`config.mk`:
```
export PLATFORM = ihp-sg13g2
export DESIGN_NAME = if_ib_sender
export DESIGN_NICKNAME = d
export VERILOG_FILES = /design/src/rtl/if_ib_sender.sv
export SDC_FILE = /design/constraint.sdc
export NUM_CORES = 1
export LEC_CHECK = 0
export BUFFER_PORTS_ARGS = -buffer_cell sg13g2_buf_2
export CORE_MARGIN = 20
export CORE_UTILIZATION = 53
export CTS_CLUSTER_SIZE = 8
export DETAILED_ROUTE_END_ITERATION = 7
export PLACE_DENSITY = 0.82
export SLEW_MARGIN = 20
export SYNTH_ARGS = -nofsm -noshare
export SYNTH_HDL_FRONTEND = slang
export SYNTH_SLANG_ARGS = --single-unit
```
`constraint.sdc`:
```
create_clock -name clk -period 1.35 [get_ports clk]
set_input_delay 0 -clock clk [delete_from_list [all_inputs] [get_ports clk]]
set_output_delay 0 -clock clk [all_outputs]
set_load 0.01 [all_outputs]
```
`src/rtl/if_ib_sender.sv`:
```
// if_ib_sender: fetch-side producer for the instruction buffer write port.
// Issues one I$ line request at a time and registers the returned line with its
// branch prediction. Holds the bundle until the IB accepts it, then steers fetch
// (sequential, predicted target, or spilled delay slot) and restarts on flush.
module if_ib_sender #(
  parameter logic [31:0] RESET_PC = 32'hBFC0_0000
) (
  input  logic         clk,
  input  logic         rst_,
  input  logic         flush,
  input  logic [31:0]  flush_pc,
  output logic         ic_req,
  output logic [31:0]  ic_addr,
  input  logic         ic_ready,
  input  logic         ic_rvalid,
  input  logic [127:0] ic_rdata,
  input  logic         bp_hit,
  input  logic [1:0]   bp_slot,
  input  logic [31:0]  bp_target,
  input  logic [3:0]   bp_ptab_idx,
  output logic [127:0] icache_ib_insn,
  output logic [31:0]  icache_ib_pc,
  output logic [4:0]   icache_ib_ptab_addr,
  output logic [1:0]   icache_ib_delot_en,
  output logic [31:0]  icache_ib_branch_pc,
  output logic         icache_valid_ns,
  input  logic         ib_allin
);

  localparam int unsigned XLEN   = 32;
  localparam int unsigned LINE_W = 128;
  localparam int unsigned TAG_W  = XLEN - 4;

  typedef enum logic [1:0] {
    S_REQ  = 2'd0,
    S_RESP = 2'd1,
    S_HOLD = 2'd2
  } state_t;

  state_t            state;
  logic [XLEN-1:0]   pc;
  logic [XLEN-1:0]   tgt;
  logic [XLEN-1:0]   next_pc;
  logic              dslot_pend;
  logic              kill;

  logic              taken_c;
  logic [XLEN-1:0]   seq_pc_c;
  logic [XLEN-1:0]   branch_pc_c;
  logic [XLEN-1:0]   next_pc_c;
  logic              kill_on_flush_c;

  // Prediction qualification and next-fetch selection for the line being latched.
  always_comb begin
    taken_c         = 1'b0;
    seq_pc_c        = '0;
    branch_pc_c     = '0;
    next_pc_c       = '0;
    kill_on_flush_c = 1'b0;

    taken_c     = bp_hit && (bp_slot >= pc[3:2]) && !dslot_pend;
    seq_pc_c    = {pc[XLEN-1:4] + TAG_W'(1), 4'b0000};
    branch_pc_c = {pc[XLEN-1:4], bp_slot, 2'b00};

    if (dslot_pend)                          next_pc_c = tgt;
    else if (taken_c && (bp_slot != 2'd3))   next_pc_c = bp_target;
    else                                     next_pc_c = seq_pc_c;

    // A flush leaves one I$ response outstanding that must be discarded.
    kill_on_flush_c = (kill && !ic_rvalid) ||
                      ((state == S_RESP) && !ic_rvalid) ||
                      ((state == S_REQ) && ic_req && ic_ready);
  end

  // Fetch FSM with registered request and IB bundle outputs.
  always_ff @(posedge clk or negedge rst_) begin
    if (!rst_) begin
      state               <= S_REQ;
      pc                  <= RESET_PC;
      tgt                 <= '0;
      next_pc             <= '0;
      dslot_pend          <= 1'b0;
      kill                <= 1'b0;
      ic_req              <= 1'b0;
      ic_addr             <= '0;
      icache_ib_insn      <= '0;
      icache_ib_pc        <= '0;
      icache_ib_ptab_addr <= '0;
      icache_ib_delot_en  <= '0;
      icache_ib_branch_pc <= '0;
      icache_valid_ns     <= 1'b0;
    end else if (flush) begin
      state               <= S_REQ;
      pc                  <= flush_pc;
      dslot_pend          <= 1'b0;
      kill                <= kill_on_flush_c;
      ic_req              <= !kill_on_flush_c;
      ic_addr             <= {flush_pc[XLEN-1:2], 2'b00};
      icache_valid_ns     <= 1'b0;
      icache_ib_delot_en  <= 2'b00;
      icache_ib_ptab_addr <= 5'd0;
    end else begin
      case (state)
        S_REQ: begin
          if (kill) begin
            // Waiting for the stale response; restart request once it lands.
            if (ic_rvalid) begin
              kill    <= 1'b0;
              ic_req  <= 1'b1;
              ic_addr <= {pc[XLEN-1:2], 2'b00};
            end
          end else if (!ic_req) begin
            ic_req  <= 1'b1;
            ic_addr <= {pc[XLEN-1:2], 2'b00};
          end else if (ic_ready) begin
            ic_req <= 1'b0;
            state  <= S_RESP;
          end
        end
        S_RESP: begin
          if (ic_rvalid) begin
            icache_ib_insn      <= ic_rdata[LINE_W-1:0];
            icache_ib_pc        <= pc;
            icache_ib_ptab_addr <= taken_c ? {1'b1, bp_ptab_idx} : 5'd0;
            icache_ib_branch_pc <= taken_c ? branch_pc_c : '0;
            icache_ib_delot_en  <= dslot_pend ? 2'b10 : 2'b00;
            icache_valid_ns     <= 1'b1;
            next_pc             <= next_pc_c;
            if (dslot_pend) begin
              dslot_pend <= 1'b0;
            end else if (taken_c && (bp_slot == 2'd3)) begin
              dslot_pend <= 1'b1;
              tgt        <= bp_target;
            end
            state <= S_HOLD;
          end
        end
        S_HOLD: begin
          if (icache_valid_ns && ib_allin) begin
            icache_valid_ns <= 1'b0;
            pc              <= next_pc;
            ic_req          <= 1'b1;
            ic_addr         <= {next_pc[XLEN-1:2], 2'b00};
            state           <= S_REQ;
          end
        end
        default: state <= S_REQ;
      endcase
    end
  end

endmodule
```
==> flow_metrics.tcl, run 1 <==
set metrics [dict create \
    critical_path_arrival_ns 1.49 \
    rr_startpoint "dslot_pend" \
    max_h_tree_level 3 \
    first_global_vias 13900 \
    synth.cell_area_um2 27200 \
    clock_skew_ns 0.00912 \
    number_of_antenna_violations_at_the_first_check_in_global_routing 0 \
    cts_buffer_depth 3 \
    metal4RoutedLength_um 5270 \
    layout_worst_path_cycle_share_pct 95.3 \
    die_width_um 267 \
    worst_ir_drop_vdd_mv 18.2 \
    start_util_pct 53.9 \
    final_power_w 0.0376 \
    worst_hold_path_type "input pin to flip-flop" \
    crit_type "flip-flop to flip-flop" \
    worstMarginPinSlew_ns 0.311 \
    share_of_post_route_cells_with_drive_strength_above_1_pct 27.2 \
    grt_pass1_wl_um 117000 \
    p_leak_nw 1190 \
    detailroute.wirelength.metal3_um 34100 \
    drt_iter0_markers 1040 \
    post_drt_wl_per_cell_um 37.8 \
    timing.critical_path.slowest_cell_delay_ns 0.21 \
    final-setup-viol-count 0 \
    detailedPlace.worstSlack_ns 0.00140 \
    post_synth_main_area_contributors "sg13g2_dfrbpq_1 (59%), sg13g2_mux2_1 (14%), sg13g2_o21ai_1 (5.8%)" \
    endpoint_kind "flip-flop" \
    synthDominantCellAreaShare_pct 59.1 \
    gp_congestion 0.653 \
    synthesis.yosys.warnings 1 \
    fin_cells 2147 \
    io_pins 438 \
    cts_root_buf "sg13g2_buf_8" \
    library_cell_with_the_highest_instance_count_after_synthesis "sg13g2_dfrbpq_1" \
    synth.ff_latch_count 328 \
    outcome "completed" \
    wirelength_um 81200 \
    wl_metal2_um 41700 \
    power.combinational.fraction_pct 23.2 \
    critical_path.top_delay_family "compound AO/OA/AOI/OAI gates" \
    switching_share_pct 24.6 \
    placementRows 59 \
    power_report.internal_total_w 0.0284 \
    path_cells "nand2b_1 > a21oi_2 > buf_1 > buf_1 > nand3_1 > a22oi_1 > a21o_1" \
    timing.fmax_mhz 777 \
    critPathRequiredTime_ns 1.55 \
    num-nets-final 2347 \
    numPlacedInstances 1877 \
    fin_worst_hold_slack_ns 0.0375 \
    hold_depth 4 \
    syn-mean-instance-area_um2 20.5 \
    antennaDiodeCount 0 \
    path_buf_inv 2 \
    share_clk_of_total_power_pct 23.0 \
    worstRegToRegCells 7 \
    cp.depth 7 \
    clkSlewWorstSetupHoldPaths_ns 0.03 \
    vias 14100 \
    drt.antenna.violating_nets 0 \
    cts_tree "built" \
    p_sw_w 0.00924 \
    worst-r2r-setup-slack_ns 0.06 \
    p_per_area_nw_per_um2 998 \
    synthesis.instances 1329 \
    dr.pass1.iters 5 \
    path_max_fanout 7 \
    clkSinkCount 328 \
    chipHeight_um 267 \
    dominantRegCellSynth "sg13g2_dfrbpq_1" \
    post_synth_most_frequent_cells "sg13g2_dfrbpq_1 (328), sg13g2_mux2_1 (203), sg13g2_o21ai_1 (174)" \
    hold_path.startpoint "ic_ready" \
    cp_slowest_cell "sg13g2_dfrbpq_1" \
    timing.rr.end "next_pc[26]" \
    setup_ws_ns 0.0632 \
    post-route-min-period_ns 1.29 \
    fp.coreArea_um2 50400 \
    seqPwrFrac_pct 53.8 \
    cts-buffers-inserted 50 \
    relSlewSlack_pct 87.6 \
    place.port_buffers 432 \
    post_synth_num_cell_types 35 \
    fin_util_pct 74.8 \
    gr-usage-all-layers_pct 14.4 \
    drv_cap 0 \
    critPathMostFrequentCell "sg13g2_buf_1" \
    synth.yosys.seq_area_share_pct 59.1 \
    drcViolationCount 0 \
    synth_top_area_cell "sg13g2_dfrbpq_1" \
    drv_fanout 0 \
    route.detailed.vias_per_inst 6.58 \
    clk-insertion-delay-late_ns 0.32 \
    taps 0 \
    grt_overflow_total 0 \
    timing_max_transition_violations_final 0 \
    worst_hold_path.endpoint "ic_req" \
    area_delta_synth_final_pct 38.6 \
    dp.final_hpwl_um 55000 \
    finalHoldViolCount 0 \
    worstSetupStartpointType "flip-flop" \
    area_of_the_die_um2 71000 \
    grt_max_degree 9 \
]
cell families after synthesis:
kind of cell / count (synthesis) / synth area share (%)
buf+inv: 185 / 6.52
simple gates: 290 / 9.17
flops: 328 / 59.1
compound gates: 302 / 10.6
xor+xnor: 20 / 1.07
mux: 203 / 13.5
other cells: 1 / 0.0267
flip-flops by register name, indices dropped and copies added, names as in the netlist:
signal,flops
icache_ib_insn,128
icache_ib_pc,32
next_pc,32
pc,32
tgt,32
ic_addr,30
icache_ib_branch_pc,30
icache_ib_ptab_addr,5
state,2
dslot_pend,1
ic_req,1
icache_ib_delot_en,1
icache_valid_ns,1
kill,1
worst max-delay path by stage:
stage | from | to
final | dslot_pend | next_pc[26]
after global routing | state[1] | icache_ib_pc[15]
after CTS | state[1] | icache_ib_insn[73]
after detailed placement | state[1] | icache_ib_insn[50]
after global placement | state[1] | icache_ib_insn[94]
after floorplan | state[1] | tgt[15]
cell type report:
cell class,count,area (µm²)
tie,5,36.3
timing repair buffer,877,9480
multi-input combinational,815,9370
inverter,65,356
sequential,328,16100
fill,1836,12700
clock buffer,57,2390
power by group through the flow:
stage	clock (W)	combinational (W)	sequential (W)
floorplan	0	0.00332	0.0202
global placement	0	0.00762	0.0199
detailed placement	0	0.00784	0.0200
CTS	0.00852	0.00835	0.0200
global route	0.00898	0.00928	0.0205
finish	0.00867	0.00872	0.0202
through the flow:
step / TNS (ns) / area [µm²]
floorplan: 0 / 27200
global placement: 0 / 31800
detailed placement: 0 / 31800
CTS: 0 / 37500
global route: -0.0290 / 37700
finish: 0 / 37700
worst reg2reg max path, stage delays in order, from the launching register on:
cell,delay (ns)
sg13g2_dfrbpq_1,0.21
sg13g2_nand2b_1,0.12
sg13g2_a21oi_2,0.11
sg13g2_buf_1,0.18
sg13g2_buf_1,0.18
sg13g2_nand3_1,0.11
sg13g2_a22oi_1,0.15
sg13g2_a21o_1,0.11
repair_timing:
item,4_1_cts,5_1_grt
setup buffers,0,10
gates cloned,0,0
endpoints found under the setup margin,14,162
hold endpoints to repair,262,0
resized for setup,2,19
pin swaps,0,3
hold buffers,203,0
layout by cell type, fill, tap and decap left out, types with 3 or more instances in the layout:
master / n
sg13g2_a21oi_1: 85
sg13g2_dfrbpq_1: 328
sg13g2_nor2b_1: 23
sg13g2_xor2_1: 4
sg13g2_nor2_2: 3
sg13g2_nand4_1: 12
sg13g2_buf_16: 48
sg13g2_nor2_1: 38
sg13g2_or2_1: 3
sg13g2_buf_2: 478
sg13g2_nor3_1: 9
sg13g2_nand3_1: 15
sg13g2_and2_1: 7
sg13g2_a221oi_1: 8
sg13g2_tielo: 5
sg13g2_nand2b_1: 13
sg13g2_a22oi_1: 16
sg13g2_and3_1: 8
sg13g2_nor4_1: 4
sg13g2_or3_1: 3
sg13g2_buf_1: 163
sg13g2_buf_8: 27
sg13g2_nand2_1: 135
sg13g2_buf_4: 15
sg13g2_inv_1: 64
sg13g2_nor4_2: 5
sg13g2_mux2_1: 203
sg13g2_o21ai_1: 174
sg13g2_dlygate4sd3_1: 203
sg13g2_or4_1: 4
sg13g2_a21o_1: 17
sg13g2_xnor2_1: 16
metal layers:
| layer | GRT usage [%] | up-vias | part of all wire (%) |
|---|---|---|---|
| Metal5 | 0.101 | - | 0.17 |
| Metal4 | 0.861 | 10 | 6.5 |
| Metal3 | 21.2 | 683 | 42 |
| Metal2 | 37.4 | 6972 | 51 |
| Metal1 | - | 6462 | - |
Power figures use the tool's default switching activity.
==> inputs of run 2 (changes only) <==
Settings changed: RECOVER_POWER from default to 50.
==> flow_metrics.tcl, run 2 (synthesized netlist as in run 1, its figures left out) <==
set metrics [dict create \
    cp_slowest_cell "sg13g2_dfrbpq_1" \
    taps 0 \
    gr-usage-all-layers_pct 14.4 \
    worstMarginPinSlew_ns 0.312 \
    multi_input_area_um2 9370 \
    largest-register "icache_ib_insn" \
    critPathRequiredTime_ns 1.55 \
    fin_worst_hold_slack_ns 0.0342 \
    num-nets-final 2347 \
    area_delta_synth_final_pct 37.0 \
    layout_worst_path_cycle_share_pct 95.0 \
    wirelength_um 80700 \
    grt_pass1_wl_um 117000 \
    route.detailed.vias_per_inst 6.56 \
    p_sw_w 0.00915 \
    drt.antenna.violating_nets 0 \
    critical_path_arrival_ns 1.48 \
    grt_use_metal4_pct 0.861 \
    post_drt_wl_per_cell_um 37.6 \
    p_leak_nw 1180 \
    drv_fanout 0 \
    power.combinational.fraction_pct 22.0 \
    share_of_post_route_cells_with_drive_strength_above_1_pct 16.0 \
    fillers 2003 \
    path_max_fanout 7 \
    post-route-min-period_ns 1.28 \
    dp.final_hpwl_um 55000 \
    io_pins 438 \
    clk-insertion-delay-late_ns 0.32 \
    clock_skew_ns 0.00996 \
    worstRegToRegCells 7 \
    relSlewSlack_pct 87.5 \
    layout_common_cells "sg13g2_buf_1 (403), sg13g2_dfrbpq_1 (328), sg13g2_buf_2 (240)" \
    final-setup-viol-count 0 \
    antennaDiodeCount 0 \
    timing.fmax_mhz 780 \
    die_width_um 267 \
    cts_root_buf "sg13g2_buf_8" \
    hold_depth 4 \
    worst_ir_drop_vdd_mv 18.3 \
    cts-buffers-inserted 50 \
    critical_path.top_delay_family "compound AO/OA/AOI/OAI gates" \
    power_report.internal_total_w 0.0278 \
    cp.depth 7 \
    detailedPlace.worstSlack_ns 0.00140 \
    switching_share_pct 24.8 \
    place.port_buffers 432 \
    number_of_antenna_violations_at_the_first_check_in_global_routing 0 \
    fin_util_pct 73.9 \
    max_h_tree_level 3 \
    seqPwrFrac_pct 54.6 \
    timing.critical_path.slowest_cell_delay_ns 0.21 \
    grt_overflow_total 0 \
    grt_use_metal2_pct 37.4 \
    placementRows 59 \
    path_buf_inv 2 \
    critPathMostFrequentCell "sg13g2_buf_1" \
    cts_tree "built" \
    path_cells "nand2b_1 > a21oi_2 > buf_1 > buf_1 > nand3_1 > a22oi_1 > a21o_1" \
    most_crowded_layer_after_global_routing "Metal2" \
    area.sequential_um2 16100 \
    endpoint_kind "flip-flop" \
    outcome "completed" \
    layout.cells.most_common "sg13g2_buf_1" \
    cts_buffer_depth 3 \
    grt_max_degree 9 \
    vias 14100 \
    area_of_the_die_um2 71000 \
    p_per_area_nw_per_um2 991 \
    start_util_pct 53.9 \
    dr.pass1.iters 5 \
    clkSinkCount 328 \
    crit_type "flip-flop to flip-flop" \
    fp.coreArea_um2 50400 \
    drcViolationCount 0 \
    share_clk_of_total_power_pct 23.4 \
    metal3_usage_grt_pct 21.2 \
    drv_cap 0 \
    timing_max_transition_violations_final 0 \
    setup_tns_ns 0 \
    drt_iter0_markers 1087 \
    setup_ws_ns 0.0680 \
    chipHeight_um 267 \
    gp_congestion 0.653 \
    worst_hold_path_type "input pin to flip-flop" \
    finalHoldViolCount 0 \
    first_global_vias 13900 \
    flip_flop_count_of_the_largest_register_all_copies_and_words_added 128 \
    clkSlewWorstSetupHoldPaths_ns 0.03 \
    worstSetupStartpointType "flip-flop" \
    final_power_w 0.0369 \
]
-- run 2: cell types whose count changed in the layout (fill, tap and decap cells not counted) --
cell          previous run  this run
sg13g2_buf_4            15        13
sg13g2_buf_1           163       403
sg13g2_buf_2           478       240
-- run 2: power by group through the flow --
stage | clock network (W) | logic (W) | registers (W)
5_1_grt | 0.00898 | 0.00869 | 0.0204
3_5_place_dp | 0 | 0.00784 | 0.0200
2_1_floorplan | 0 | 0.00332 | 0.0202
3_3_place_gp | 0 | 0.00762 | 0.0199
4_1_cts | 0.00852 | 0.00835 | 0.0200
6_report | 0.00866 | 0.00810 | 0.0202
-- run 2: layout make-up --
class | instances | share of cell area (%)
flip-flops and latches | 328 | 43.1
multi-input cells | 815 | 25.2
repair buffers | 877 | 24.2
clock buffers | 57 | 6.41
inverters | 65 | 0.955
tie cells | 5 | 0.0974
-- run 2: what timing repair did --
| action | 4_1_cts | 5_1_grt |
|---|---|---|
| endpoints found under the hold margin | 262 | 0 |
| hold buffers | 203 | 0 |
| endpoints found under the setup margin | 14 | 162 |
| pin swaps | 0 | 3 |
| setup buffers | 0 | 10 |
| resized for setup | 2 | 19 |
-- run 2: path summary, 6_finish.rpt --
check / start / to / slack, ns
setup / recovery: dslot_pend / next_pc[26] / 0.07
hold / removal: ic_ready / ic_req / 0.03
setup reg to reg: dslot_pend / next_pc[26] / 0.07
hold reg to reg: icache_ib_ptab_addr[1] / icache_ib_ptab_addr[1] / 0.28
max in group asynchronous: rst_ / icache_ib_insn[70] / 0.13
min in group asynchronous: rst_ / pc[5] / 0.45
-- run 2: worst register-to-register path, stage by stage (launching register included) --
cell and delay [ns]:
sg13g2_dfrbpq_1 0.21, sg13g2_nand2b_1 0.12, sg13g2_a21oi_2 0.10, sg13g2_buf_1 0.18
sg13g2_buf_1 0.18, sg13g2_nand3_1 0.11, sg13g2_a22oi_1 0.15, sg13g2_a21o_1 0.11
-- run 2: layer usage --
layer   routed length (µm)  share of wire, %
Metal5                 167              0.21
Metal2               41300                51
Metal3               33900                42
Metal4                5380               6.7
-- run 2: metrics by stage --
stage          area (µm²)  instances
3_5_place_dp        31800       1877
5_1_grt             37200       2147
2_1_floorplan       27200       1333
4_1_cts             37500       2137
3_3_place_gp        31800       1877
6_report            37200       2147
